## config.mk

```make
export PLATFORM = asap7
export DESIGN_NAME = uart_rx_flat
export DESIGN_NICKNAME = d
export VERILOG_FILES = /design/src/rtl/uart_rx_pkg.sv /design/src/rtl/uart_rx_if.sv /design/src/rtl/uart_baud_tick.sv /design/src/rtl/uart_rx.sv /design/src/flat_wrapper.sv
export SDC_FILE = /design/constraint.sdc
export NUM_CORES = 1
export LEC_CHECK = 0
export BUFFER_PORTS_ARGS = -buffer_cell BUFx2_ASAP7_75t_R
export CORE_ASPECT_RATIO = 1.75
export CORE_MARGIN = 1.2
export CORE_UTILIZATION = 55
export CORNER = TC
export DETAILED_ROUTE_END_ITERATION = 8
export GPL_TIMING_DRIVEN = 0
export PLACE_DENSITY = 0.79
export SLEW_MARGIN = 25
export SYNTH_ARGS = -nofsm -noshare
export SYNTH_HDL_FRONTEND = slang
export SYNTH_SLANG_ARGS = --single-unit
```

## constraint.sdc

```tcl
# times in ps, capacitances in fF
create_clock -name clkin -period 720 [get_ports clkin]
set_input_delay 36 -clock clkin [delete_from_list [all_inputs] [get_ports clkin]]
set_output_delay 36 -clock clkin [all_outputs]
set_load 2 [all_outputs]
```

## src/rtl/uart_rx_pkg.sv

```systemverilog
// Shared UART definitions: data width, receiver state encodings and the
// baud divider helper used by both the receive and transmit paths.
package uart_rx_pkg;

   localparam int UART_DATA_BITS = 8;

   typedef logic [UART_DATA_BITS-1:0] uart_data_t;

   // Receiver FSM encodings, kept as plain constants so older netlists and
   // the transmitter can share the same codes.
   localparam logic [2:0] ST_IDLE  = 3'd0;
   localparam logic [2:0] ST_START = 3'd1;
   localparam logic [2:0] ST_DATA  = 3'd2;
   localparam logic [2:0] ST_STOP  = 3'd3;
   localparam logic [2:0] ST_BREAK = 3'd4;

   // Clocks per oversample tick; never allowed to drop below one.
   function automatic int unsigned calc_div(input int clk_freq, input int baud,
                                            input int oversample);
      int unsigned d;
      d = int'(clk_freq / (baud * oversample));
      if (d < 1) d = 1;
      return d;
   endfunction

endpackage

```

## src/rtl/uart_rx_if.sv

```systemverilog
// Receiver host-side bundle: serial line in, byte handshake and status out.
interface uart_rx_if;
   import uart_rx_pkg::*;

   logic       rxd;
   logic       rd_ack;
   uart_data_t rx_data;
   logic       rx_valid;
   logic       frame_err;
   logic       overrun;
   logic       busy;

   // Host / line side.
   modport master (
      output rxd,
      output rd_ack,
      input  rx_data,
      input  rx_valid,
      input  frame_err,
      input  overrun,
      input  busy
   );

   // Receiver side.
   modport slave (
      input  rxd,
      input  rd_ack,
      output rx_data,
      output rx_valid,
      output frame_err,
      output overrun,
      output busy
   );

endinterface

```

## src/rtl/uart_baud_tick.sv

```systemverilog
// Oversample tick generator: one-clock tick every DIV clocks.
module uart_baud_tick #(
   parameter int unsigned DIV = 1
) (
   input  logic clkin,
   input  logic rst,
   output logic tick
);

   logic [31:0] cnt;

   assign tick = (cnt == DIV - 1);

   // Free-running 0..DIV-1 counter, wraps on the tick clock.
   always_ff @(posedge clkin) begin
      if (rst) begin
         cnt <= '0;
      end else if (tick) begin
         cnt <= '0;
      end else begin
         cnt <= cnt + 32'd1;
      end
   end

endmodule

```

## src/rtl/uart_rx.sv

```systemverilog
// 8N1 UART receiver with oversampled mid-bit sampling, start-glitch
// rejection, framing-error detection and a valid/ack byte handshake.
//
//   state    | meaning
//   ---------+----------------------------------------------------------
//   IDLE     | line high, waiting for a falling edge
//   START    | confirming the start bit at half a bit time
//   DATA     | sampling 8 data bits, LSB first, one per bit time
//   STOP     | sampling the stop bit; high delivers the byte
//   BREAK    | stop bit was low; wait for the line to return high
module uart_rx
   import uart_rx_pkg::*;
#(
   parameter int CLK_FREQ   = 100000000,
   parameter int BAUD       = 9600,
   parameter int OVERSAMPLE = 16
) (
   input logic     clkin,
   input logic     rst,
   uart_rx_if.slave bus
);

   localparam int unsigned DIV = calc_div(CLK_FREQ, BAUD, OVERSAMPLE);
   localparam int SW = $clog2(OVERSAMPLE);
   localparam int BW = $clog2(UART_DATA_BITS);

   localparam logic [SW-1:0] SCNT_HALF = SW'(OVERSAMPLE / 2 - 1);
   localparam logic [SW-1:0] SCNT_FULL = SW'(OVERSAMPLE - 1);
   localparam logic [BW-1:0] BIT_LAST  = BW'(UART_DATA_BITS - 1);

   logic          tick;
   logic          rxd_m;
   logic          rxd_s;
   logic [2:0]    state;
   logic [SW-1:0] scnt;
   logic [BW-1:0] bidx;
   uart_data_t    shift;
   logic          done;
   logic          frame_err_q;
   logic          overrun_q;
   uart_data_t    rx_data_q;
   logic          rx_valid_q;

   uart_baud_tick #(.DIV(DIV)) u_tick (
      .clkin (clkin),
      .rst   (rst),
      .tick  (tick)
   );

   // Two-flop synchronizer; resets to the idle line level.
   always_ff @(posedge clkin) begin
      if (rst) begin
         rxd_m <= 1'b1;
         rxd_s <= 1'b1;
      end else begin
         rxd_m <= bus.rxd;
         rxd_s <= rxd_m;
      end
   end

   // Frame FSM; advances only on oversample ticks. done/frame_err are
   // single-clock strobes regardless of the tick rate.
   always_ff @(posedge clkin) begin
      if (rst) begin
         state       <= ST_IDLE;
         scnt        <= '0;
         bidx        <= '0;
         shift       <= '0;
         done        <= 1'b0;
         frame_err_q <= 1'b0;
      end else begin
         done        <= 1'b0;
         frame_err_q <= 1'b0;
         if (tick) begin
            case (state)
               ST_IDLE: begin
                  if (!rxd_s) begin
                     state <= ST_START;
                     scnt  <= '0;
                  end
               end
               ST_START: begin
                  if (scnt == SCNT_HALF) begin
                     scnt  <= '0;
                     bidx  <= '0;
                     // A start that has vanished by mid-bit is a glitch.
                     state <= rxd_s ? ST_IDLE : ST_DATA;
                  end else begin
                     scnt <= scnt + 1'b1;
                  end
               end
               ST_DATA: begin
                  if (scnt == SCNT_FULL) begin
                     scnt  <= '0;
                     shift <= {rxd_s, shift[UART_DATA_BITS-1:1]};
                     if (bidx == BIT_LAST) begin
                        state <= ST_STOP;
                     end else begin
                        bidx <= bidx + 1'b1;
                     end
                  end else begin
                     scnt <= scnt + 1'b1;
                  end
               end
               ST_STOP: begin
                  if (scnt == SCNT_FULL) begin
                     scnt <= '0;
                     if (rxd_s) begin
                        done  <= 1'b1;
                        state <= ST_IDLE;
                     end else begin
                        frame_err_q <= 1'b1;
                        state       <= ST_BREAK;
                     end
                  end else begin
                     scnt <= scnt + 1'b1;
                  end
               end
               ST_BREAK: begin
                  if (rxd_s) begin
                     state <= ST_IDLE;
                  end
               end
               default: begin
                  state <= ST_IDLE;
               end
            endcase
         end
      end
   end

   // Output byte and handshake; a completing byte always wins over rd_ack.
   always_ff @(posedge clkin) begin
      if (rst) begin
         rx_data_q  <= '0;
         rx_valid_q <= 1'b0;
         overrun_q  <= 1'b0;
      end else begin
         overrun_q <= 1'b0;
         if (done) begin
            rx_data_q  <= shift;
            rx_valid_q <= 1'b1;
            overrun_q  <= rx_valid_q && !bus.rd_ack;
         end else if (bus.rd_ack) begin
            rx_valid_q <= 1'b0;
         end
      end
   end

   assign bus.rx_data   = rx_data_q;
   assign bus.rx_valid  = rx_valid_q;
   assign bus.frame_err = frame_err_q;
   assign bus.overrun   = overrun_q;
   assign bus.busy      = (state != ST_IDLE);

endmodule
```

## src/flat_wrapper.sv

```systemverilog
// flat-port wrapper written by rule: the top's interface ports become plain ports
module uart_rx_flat import uart_rx_pkg::*;
#(
   parameter int CLK_FREQ   = 100000000,
   parameter int BAUD       = 9600,
   parameter int OVERSAMPLE = 16
)
  (clkin, rst, bus_rxd, bus_rd_ack, bus_rx_data, bus_rx_valid, bus_frame_err, bus_overrun, bus_busy);
  uart_rx_if bus_i ();
  input logic clkin;
  input logic rst;
  input wire logic [$bits(bus_i.rxd)-1:0] bus_rxd;
  input wire logic [$bits(bus_i.rd_ack)-1:0] bus_rd_ack;
  output wire logic [$bits(bus_i.rx_data)-1:0] bus_rx_data;
  output wire logic [$bits(bus_i.rx_valid)-1:0] bus_rx_valid;
  output wire logic [$bits(bus_i.frame_err)-1:0] bus_frame_err;
  output wire logic [$bits(bus_i.overrun)-1:0] bus_overrun;
  output wire logic [$bits(bus_i.busy)-1:0] bus_busy;
  assign bus_i.rxd = bus_rxd;
  assign bus_i.rd_ack = bus_rd_ack;
  assign bus_rx_data = bus_i.rx_data;
  assign bus_rx_valid = bus_i.rx_valid;
  assign bus_frame_err = bus_i.frame_err;
  assign bus_overrun = bus_i.overrun;
  assign bus_busy = bus_i.busy;
  uart_rx #(.CLK_FREQ(CLK_FREQ), .BAUD(BAUD), .OVERSAMPLE(OVERSAMPLE)) u_core (.clkin(clkin), .rst(rst), .bus(bus_i));
endmodule
```

==> out/summary.txt, run 1 <==
Post-CTS Setup Bufs - 0
# IOs - 16
clk root buf - BUFx4
clock-pin slew on the worst setup and hold paths - 23 ps
commonest cells after routing, fill and taps aside - 64 x DFFHQNx1, 38 x INVx1, 34 x AND3x1
CP Launch Point - u_core.u_tick.cnt[1]
asr flop ratio synth - 0
largest net degree at the start of global routing - 12
DRC viols - 0
initial core utilization - 0.566
final setup vio count - 0
critical path endpoint category - flip-flop
WL M3 - 377 µm
Synth cell types - 29
nature of the critical path startpoint - flip-flop
share of cells above drive strength 1 - 0.298
WL M2 - 252 µm
GP Congestion - 0.505
max-slew violations - 0
RSZ-0062 raised after global routing - false
TNS Setup - 0 ps
sequential fraction of the synthesis area - 0.428
critical-path maximum fanout - 8
Worst Skew - 3.82 ps
Placement Rows - 43
CTS tree - done
worst flop-to-flop path startpoint - u_core.u_tick.cnt[1]
Max Freq - 2770 MHz
max cap viols - 0
Via Count - 2826
Placed Area - 47.3 µm²
ANT cells - 0
Setup CP Type - flip-flop to flip-flop
vias in the first global route - 2754
routed wire length - 678 µm
post-layout min period - 360 ps
clk buf depth - 2
Hold Vio Cnt, Final - 0
fin area - 49.7 µm²
Rel. slew slack - 0.745
CTS buffer count - 9
commonest non-fill, non-tap cell in the layout - DFFHQNx1
post-DP HPWL - 499 µm
Antenna Nets Post-Route - 0
die height - 14.2 µm
Final Util - 0.644
status - finished clean
WL/cell - 1.51 µm
Gate Count Post-Synth - 330
post-DR vias/cell - 6.29
post_cts resized - 0
CTS H-tree depth - 3
crit path DAT - 411 ps
gr usage total - 0.0683
Peak VDD IR - 1350 µV
R2R Path End - u_core.u_tick.cnt[26]
global route overflow - 0
Critical Path Sink - u_core.u_tick.cnt[26]
Die W - 9.13 µm
leakage power - 46.4 nW
Worst R2R Path Depth - 7
CP required - 771 ps
syn avg cell area - 0.132 µm²
Post-Syn Area - 43.7 µm²
period utilization - 0.501
DIE AREA - 130 µm²
synth warn - 1
area delta synth->final - 13.8%
CTS sink count - 64
drt first pass iters - 4
fin nets - 362
top_reg_cell synth - DFFHQNx1
Pwr Density - 4200 mW/mm²
syn nets - 334
flop2flop setup slack - 360 ps
drt first-iter violations - 48
Hold Crit Class - input pin to flip-flop
worst skew pair latency - 62 ps
I/O Buffers - 15
WL M4 - 30 µm
first-pass GRT wire length - 1180 µm
Yosys reg bits - 64
Core ar. - 77.1 µm²
worst-margin pin slew - 81.6 ps
## final cells by class
class | instances | area [µm²]
flip-flops and latches | 64 | 18.7
repair buffers | 17 | 1.24
clock buffers | 14 | 2.14
multi-input cells | 212 | 22.1
fillers | 412 | 27.4
plain buffers | 16 | 1.25
clock inverters | 2 | 0.146
inverters | 38 | 1.66
well taps | 86 | 2.51
## logic make-up (layout without fill, tap and decap cells)
| family | after synthesis | after routing | share of synthesized area |
|---|---|---|---|
| simple gates | 152 | 152 | 0.321 |
| flops | 64 | 64 | 0.428 |
| buf+inv | 54 | 87 | 0.0668 |
| compound gates | 50 | 50 | 0.148 |
| xor+xnor | 10 | 10 | 0.0367 |
## cell usage after synthesis (all sizes together), types with 9 or more instances
cell type,n,area (µm²)
DFFHQN,64,18.7
INV,38,1.66
AND3,35,3.08
NAND2,30,2.62
AND2,18,1.57
OR3,18,1.57
BUF,16,1.25
AND4,12,1.22
OA211,10,1.17
OR2,10,0.875
OR4,10,1.02
AOI211,9,1.57
## state kept, by name, summed over array words and instances (netlist names)
signal,flops
u_core.bus.frame_err,1
u_core.rxd_s,1
u_core.u_tick.cnt,32
u_core.done,1
u_core.bus.overrun,1
u_core.state,3
u_core.scnt,4
u_core.bidx,3
u_core.shift,8
u_core.rxd_m,1
u_core.bus.rx_data,8
u_core.bus.rx_valid,1
## what timing repair did
item | in CTS | in global routing
hold buffers | 2 | 0
hold endpoints to repair | 2 | 0
endpoints found under the setup margin | 0 | 0
## stage by stage
step                setup WS [ps]  instances  hold slack, ps  power, mW
floorplan                     379        330            44.3      0.114
global placement              361        431            46.3      0.115
detailed placement            359        431            46.8      0.115
CTS                           360        449            2.42      0.210
global route                  352        449           0.286      0.213
finish                        360        449            3.44      0.209
## per-layer routing
metal  up-vias  global-route usage  share of wire
M1        1202                   -              -
M2        1511               0.129           0.37
M3          97               0.155           0.56
M4          16              0.0205          0.044
M5           0              0.0250          0.024
M6           0                   0              0
M7           -                   0              0
## how the worst min path moves through the flow
| stage | start | end | slack (ps) | cells after the start |
|---|---|---|---|---|
| detailed placement | u_core.rxd_m | u_core.rxd_s | 47 | 1 |
| floorplan | bus_rd_ack | u_core.bus.overrun | 44 | 2 |
| global placement | u_core.rxd_m | u_core.rxd_s | 46 | 1 |
| global route | rst | u_core.rxd_m | 0.3 | 2 |
| finish | rst | u_core.rxd_m | 3 | 2 |
| CTS | rst | u_core.rxd_m | 2 | 2 |
## critical path, cell delays in order, from the launching register on
cell and delay [ps]:
DFFHQNx1 73, OR4x1 44, BUFx3 26, OR5x1 68, OR4x1 56, OR3x1 39
NAND2x1 13, AND3x2 29
## power breakdown
| group | total, mW | switching (mW) | leakage (nW) | internal (mW) |
|---|---|---|---|---|
| Clock | 0.0979 | 0.0393 | 3.07 | 0.0586 |
| Combinational | 0.00508 | 0.00282 | 29.4 | 0.00223 |
| Sequential | 0.106 | 0.000725 | 14.0 | 0.105 |
Power figures use the tool's default switching activity.
==> run 2: changes to the inputs <==
==> constraint.sdc (replaced) <==
# times in ps, capacitances in fF
create_clock -name clkin -period 380 [get_ports clkin]
set_input_delay 19 -clock clkin [delete_from_list [all_inputs] [get_ports clkin]]
set_output_delay 19 -clock clkin [all_outputs]
set_load 2 [all_outputs]
==> out/summary.txt, run 2 (synthesized netlist as in run 1, its figures left out) <==
vias in the first global route - 2770 (+0.58%)
area delta synth->final - 14.7%
post-layout min period - 360 ps (-0.472 ps)
gr usage total - 0.0686 (+0.000271)
first-pass GRT wire length - 1180 µm (+0.34%)
Post-CTS Setup Bufs - 0 (unchanged)
hold path depth - 4 (+2)
max reg flops - 32 (unchanged)
Min-Delay Endpoint - u_core.u_tick.cnt[28]
critical-path maximum fanout - 8 (unchanged)
worst skew pair latency - 62 ps (about the same)
Rel. slew slack - 0.745 (about the same)
Antenna Nets Post-Route - 0 (unchanged)
leakage power - 46.9 nW (+0.93%)
Setup CP Type - flip-flop to flip-flop
slowest stage delay, CP - 73 ps (about the same)
R2R Path End - u_core.u_tick.cnt[26]
Peak VDD IR - 2570 µV (+90%)
post_cts resized - 0 (unchanged)
clock-pin slew on the worst setup and hold paths - 23 ps (about the same)
Top reg by flops - u_core.u_tick.cnt
RSZ-0062 raised after global routing - false
clk buf depth - 2 (unchanged)
crit path DAT - 411 ps (about the same)
switching share of power - 0.206 (+0.000872)
worst-margin pin slew - 81.5 ps (-0.108 ps)
GP Congestion - 0.505 (unchanged)
Worst Skew - 3.83 ps (+0.0150 ps)
min-delay src - rst
CTS H-tree depth - 3 (unchanged)
global route overflow - 0 (unchanged)
commonest cells after routing, fill and taps aside - 64 x DFFHQNx1, 38 x INVx1, 36 x BUFx2
switching pwr - 0.0818 mW (+91%)
worst flop-to-flop path startpoint - u_core.u_tick.cnt[1]
critical path endpoint category - flip-flop
flop2flop setup slack - 20 ps (-340 ps)
drt first pass iters - 2 (-2)
Pwr Density - 7930 mW/mm² (+89%)
fin area - 50.1 µm² (+0.73%)
Placed Area - 47.3 µm² (unchanged)
TNS Setup - 0 ps (unchanged)
clk root buf - BUFx4
final hold slack - 15.4 ps (+11.9 ps)
fin nets - 367 (+1.4%)
max cap viols - 0 (unchanged)
post-DR vias/cell - 6.30 (about the same)
Max Freq - 2780 MHz (+0.13%)
Via Count - 2858 (+1.1%)
DIE AREA - 130 µm² (unchanged)
routed wire length - 681 µm (+0.44%)
WL/cell - 1.50 µm (-0.66%)
largest net degree at the start of global routing - 12 (unchanged)
CTS buffer count - 9 (unchanged)
die height - 14.2 µm (unchanged)
worst-path cell chain - OR4x1 > BUFx3 > OR5x1 > OR4x1 > OR3x1 > NAND2x1 > AND3x2
nature of the critical path startpoint - flip-flop
status - finished clean
Hold Crit Class - input pin to flip-flop
Crit-path slowest cell - DFFHQNx1
Worst R2R Path Depth - 7 (unchanged)
Seq pwr share - 0.506 (about the same)
setup ws final - 20.0 ps (-340 ps)
CP required - 431 ps (-340 ps)
Core ar. - 77.1 µm² (unchanged)
# IOs - 16 (unchanged)
initial core utilization - 0.566 (unchanged)
CTS tree - done
Placement Rows - 43 (unchanged)
CTS sink count - 64 (unchanged)
DRC viols - 0 (unchanged)
period utilization - 0.947 (+0.447)
I/O Buffers - 15 (unchanged)
share of cells above drive strength 1 - 0.307 (+0.00954)
CP Launch Point - u_core.u_tick.cnt[1]
final setup vio count - 0 (unchanged)
max-slew violations - 0 (unchanged)
ANT cells - 0 (unchanged)
commonest non-fill, non-tap cell in the layout - DFFHQNx1
post-DP HPWL - 499 µm (unchanged)
Hold Vio Cnt, Final - 0 (unchanged)
clock power share - 0.468 (about the same)
CP most frequent cell - OR4x1
Place WS - 19.3 ps (-340 ps)
Comb pwr share - 0.026 (+0.002)
drt first-iter violations - 53 (+10%)
Die W - 9.13 µm (unchanged)
P_int - 0.315 mW (+90%)
CTS Hold Buffers Added - 7 (+5)
[run 2: cell types whose count changed in the layout (fill, tap and decap cells not counted)]
cell	delta
BUFx2	+5
[run 2: how the worst max path moves through the flow]
stage | end | depth (start not counted) | slack (ps)
2_1_floorplan | u_core.u_tick.cnt[26] | 7 | 39
3_3_place_gp | u_core.u_tick.cnt[26] | 7 | 21
4_1_cts | u_core.u_tick.cnt[26] | 7 | 20
3_5_place_dp | u_core.u_tick.cnt[26] | 7 | 19
6_report | u_core.u_tick.cnt[26] | 7 | 20
5_1_grt | u_core.u_tick.cnt[26] | 7 | 12
[run 2: final cells by class]
cell class                      count  area, µm²
Fill cell                         408       27.1
Multi-Input combinational cell    212       22.1
Sequential cell                    64       18.7
Tap cell                           86       2.51
Clock buffer                       14       2.14
Inverter                           38       1.66
Timing Repair Buffer               22       1.60
Buffer                             16       1.25
Clock inverter                      2      0.146
[run 2: metal layers]
| metal | up-vias | routed length (µm) | global-route usage |
|---|---|---|---|
| M1 | 1212 | - | - |
| M2 | 1536 | 250 | 0.129 |
| M3 | 94 | 380 | 0.156 |
| M4 | 16 | 33 | 0.0205 |
| M5 | 0 | 16 | 0.0250 |
| M6 | 0 | 0 | 0 |
| M7 | - | 0 | 0 |
[run 2: power by group through the flow]
| stage | clock [mW] | sequential, mW | combinational [mW] |
|---|---|---|---|
| 2_1_floorplan | 0 | 0.209 | 0.00749 |
| 3_3_place_gp | 0 | 0.209 | 0.00921 |
| 3_5_place_dp | 0 | 0.209 | 0.00928 |
| 4_1_cts | 0.187 | 0.201 | 0.0104 |
| 5_1_grt | 0.194 | 0.201 | 0.0108 |
| 6_report | 0.186 | 0.201 | 0.0103 |
[run 2: worst max-delay path: cells and delay by family (launching register included)]
family / cells / cell delay [ps]
buf+inv: 1 / 26
flops: 1 / 73
simple gates: 6 / 247
[run 2: metrics by stage]
stage	power [mW]	std cells	utilization
after floorplan	0.216	330	-
after global placement	0.218	431	0.613
after detailed placement	0.218	431	0.613
after CTS	0.399	454	0.649
after global routing	0.405	454	0.649
final	0.397	454	0.649
==> run 3: changes to the inputs <==
--- a/config.mk
+++ b/config.mk
@@ -13,7 +13,10 @@
 export DETAILED_ROUTE_END_ITERATION = 8
 export GPL_TIMING_DRIVEN = 0
 export PLACE_DENSITY = 0.79
+export RECOVER_POWER = 50
 export SLEW_MARGIN = 25
 export SYNTH_ARGS = -nofsm -noshare
 export SYNTH_HDL_FRONTEND = slang
+export SYNTH_HIERARCHICAL = 1
+export SYNTH_MINIMUM_KEEP_SIZE = 0
 export SYNTH_SLANG_ARGS = --single-unit
==> out/summary.txt, run 3 <==
Critical Path Sink - u_core/shift[5]
ANT cells - 0 (unchanged)
largest net degree at the start of global routing - 13 (+1)
nature of the critical path startpoint - flip-flop
CP Launch Point - u_core/u_tick/cnt[11]
Max Freq - 2710 MHz (-2.3%)
first-pass GRT wire length - 1270 µm (+7.4%)
Hold Crit Class - input pin to flip-flop
WL/cell - 1.60 µm (+6.7%)
vias in the first global route - 2949 (+6.5%)
I/O Buffers - 15 (unchanged)
Via Count - 3038 (+6.3%)
syn nets - 342 (+2.4%)
routed wire length - 752 µm (+10%)
CP required - 431 ps (about the same)
Core ar. - 77.7 µm² (+0.81%)
Place WS - -8.43 ps (-27.7 ps)
worst skew pair latency - 64 ps (about the same)
status - finished clean
post-DP HPWL - 549 µm (+10%)
most frequent cells after synthesis - 64 x DFFHQNx1, 46 x NAND2x1, 37 x INVx1
switching share of power - 0.214 (+0.00821)
global route overflow - 0 (unchanged)
clock power share - 0.477 (+0.009)
Rel. slew slack - 0.794 (+0.0484)
setup ws final - 11.6 ps (-8.35 ps)
DRC viols - 0 (unchanged)
R2R Path End - u_core/shift[5]
final setup vio count - 0 (unchanged)
commonest cells after routing, fill and taps aside - 62 x DFFHQNx1, 46 x NAND2x1, 36 x INVx1
worst flop-to-flop path startpoint - u_core/u_tick/cnt[11]
asr flop ratio synth - 0 (unchanged)
gr usage total - 0.0748 (+0.00624)
max cap viols - 0 (unchanged)
Placement Rows - 43 (unchanged)
top-count cell post-synth - DFFHQNx1
Pwr Density - 7950 mW/mm² (+0.29%)
Yosys reg bits - 64 (unchanged)
post-DR vias/cell - 6.46 (+2.7%)
Top reg by flops - u_core/u_tick/cnt
CTS buffer count - 9 (unchanged)
switching pwr - 0.0871 mW (+6.6%)
Multi-input gate area - 22.2 µm² (+0.73%)
worst-margin pin slew - 66.0 ps (-15.5 ps)
hold path depth - 4 (unchanged)
syn avg cell area - 0.130 µm² (-1.7%)
die height - 14.2 µm (+0.30%)
Post-Syn Area - 44.0 µm² (+0.73%)
sequential fraction of the synthesis area - 0.424 (-0.00312)
clk root buf - BUFx4
Filler Cells Inserted - 420 (+2.9%)
# IOs - 16 (unchanged)
share of cells above drive strength 1 - 0.318 (+0.0106)
post-synth top area share - 0.424 (-0.00312)
Gate Count Post-Synth - 338 (+2.4%)
DIE AREA - 130 µm² (+0.58%)
drt first-iter violations - 71 (+34%)
Worst Skew - 4.47 ps (+0.632 ps)
post-layout min period - 368 ps (+8.35 ps)
Yosys top cell by area - DFFHQNx1
crit path DAT - 419 ps (+8 ps)
Comb pwr share - 0.027 (about the same)
commonest non-fill, non-tap cell in the layout - DFFHQNx1
Synth cell types - 32 (+10%)
Die W - 9.16 µm (+0.27%)
fin nets - 383 (+4.4%)
Hold Vio Cnt, Final - 0 (unchanged)
Antenna Nets Post-Route - 0 (unchanged)
CTS sink count - 64 (unchanged)
RSZ-0062 raised after global routing - false
Worst R2R Path Depth - 10 (+3)
clk buf depth - 2 (unchanged)
CTS H-tree depth - 3 (unchanged)
drt first pass iters - 3 (+1)
critical-path maximum fanout - 10 (+2)
CTS tree - done
leakage power - 49.7 nW (+6.0%)
flop2flop setup slack - 12 ps (-8 ps)
top_reg_cell synth - DFFHQNx1
total power - 0.407 mW (+2.5%)
max-slew violations - 0 (unchanged)
Non-Filler Instances - 470 (+3.5%)
Seq pwr share - 0.496 (-0.010)
max reg flops - 32 (unchanged)
critical path endpoint category - flip-flop
GP Congestion - 0.503 (-0.51%)
FF/Latch Area - 18.7 µm² (+0.16%)
clock-pin slew on the worst setup and hold paths - 23 ps (about the same)
placed cell count - 439 (+1.9%)
Peak VDD IR - 2350 µV (-8.5%)
period utilization - 0.969 (+0.0220)
Setup CP Type - flip-flop to flip-flop
area delta synth->final - 16.3%
P_int - 0.320 mW (+1.4%)
initial core utilization - 0.566 (about the same)
synth warn - 34 (+33)
top cells by area, synth - DFFHQNx1 42%, NAND2x1 9.2%, OA211x2 5.8%
-- run 3: changes by cell type in the layout (fill, tap and decap cells not counted), moves of 6 or more --
cell and delta:
AOI211x1 -7, OR4x1 +12, OA211x2 +12, BUFx3 +11, AND2x2 -10, AND3x1 -8, NAND2x1 +16, AO21x1 +6
-- run 3: how the worst min path moves through the flow --
stage / from / to / slack (ps)
after floorplan: bus_rd_ack / u_core/bus.overrun / 27
after detailed placement: bus_rd_ack / u_core/bus.overrun / 46
after CTS: rst / u_core/bus.frame_err / 11
final: rst / u_core/bus.frame_err / 13
after global placement: bus_rd_ack / u_core/bus.overrun / 45
after global routing: bus_rxd / u_core/rxd_m / 11
-- run 3: kinds of logic (layout without fill, tap and decap cells) --
kind of cell	after synthesis	after routing	synth area share
AOI/OAI and AO/OA	53	53	0.139
xor gates and xnor gates	5	5	0.0182
buffers and inverters	54	100	0.0700
DFF	64	64	0.424
and+or+nand+nor	162	162	0.348
-- run 3: power by group through the flow --
stage,Sequential [mW],Combinational [mW],Clock (mW)
detailed placement,0.210,0.0101,0
CTS,0.202,0.0110,0.196
floorplan,0.210,0.00812,0
global placement,0.210,0.00995,0
global route,0.202,0.0115,0.202
finish,0.202,0.0110,0.194
-- run 3: layout make-up --
type,count,area share
buffer,17,0.0268
clock buffer,13,0.0413
clock inverter,3,0.00570
inverter,37,0.0319
multi-input combinational,220,0.435
sequential,64,0.365
tap,86,0.0490
timing repair buffer,30,0.0450
-- run 3: routing by layer --
layer  global-route usage  wire length (µm)  part of all wire
M2                  0.128               254              0.34
M3                  0.181               438              0.58
M4                 0.0214                42             0.056
M5                 0.0283                16             0.021
M6                      0                 0                 0
M7                      0                 0                 0
-- run 3: through the flow --
| stage | instance area, µm² | utilization | setup TNS [ps] | hold WS (ps) |
|---|---|---|---|---|
| 2_1_floorplan | 44.0 | - | 0 | 27.3 |
| 5_1_grt | 51.1 | 0.658 | 0 | 11.2 |
| 6_report | 51.1 | 0.658 | 0 | 12.5 |
| 3_5_place_dp | 47.6 | 0.612 | -16.2 | 45.7 |
| 3_3_place_gp | 47.6 | 0.612 | -13.9 | 45.4 |
| 4_1_cts | 50.5 | 0.650 | 0 | 10.7 |
-- run 3: critical path, cell delays in order (launching register included) --
cell and delay, ps:
DFFHQNx1 68, AND4x1 36, AND5x1 42, AND3x1 31, AND2x2 30, INVx2 17, OR3x1 31, BUFx3 28
BUFx3 30, NAND2x1 13, OA211x2 27
-- run 3: timing repair --
item,in CTS,in global routing
endpoints found under the hold margin,5,0
setup buffers,0,8
hold buffers,7,0
resized for setup,1,2
setup endpoints to repair,2,2
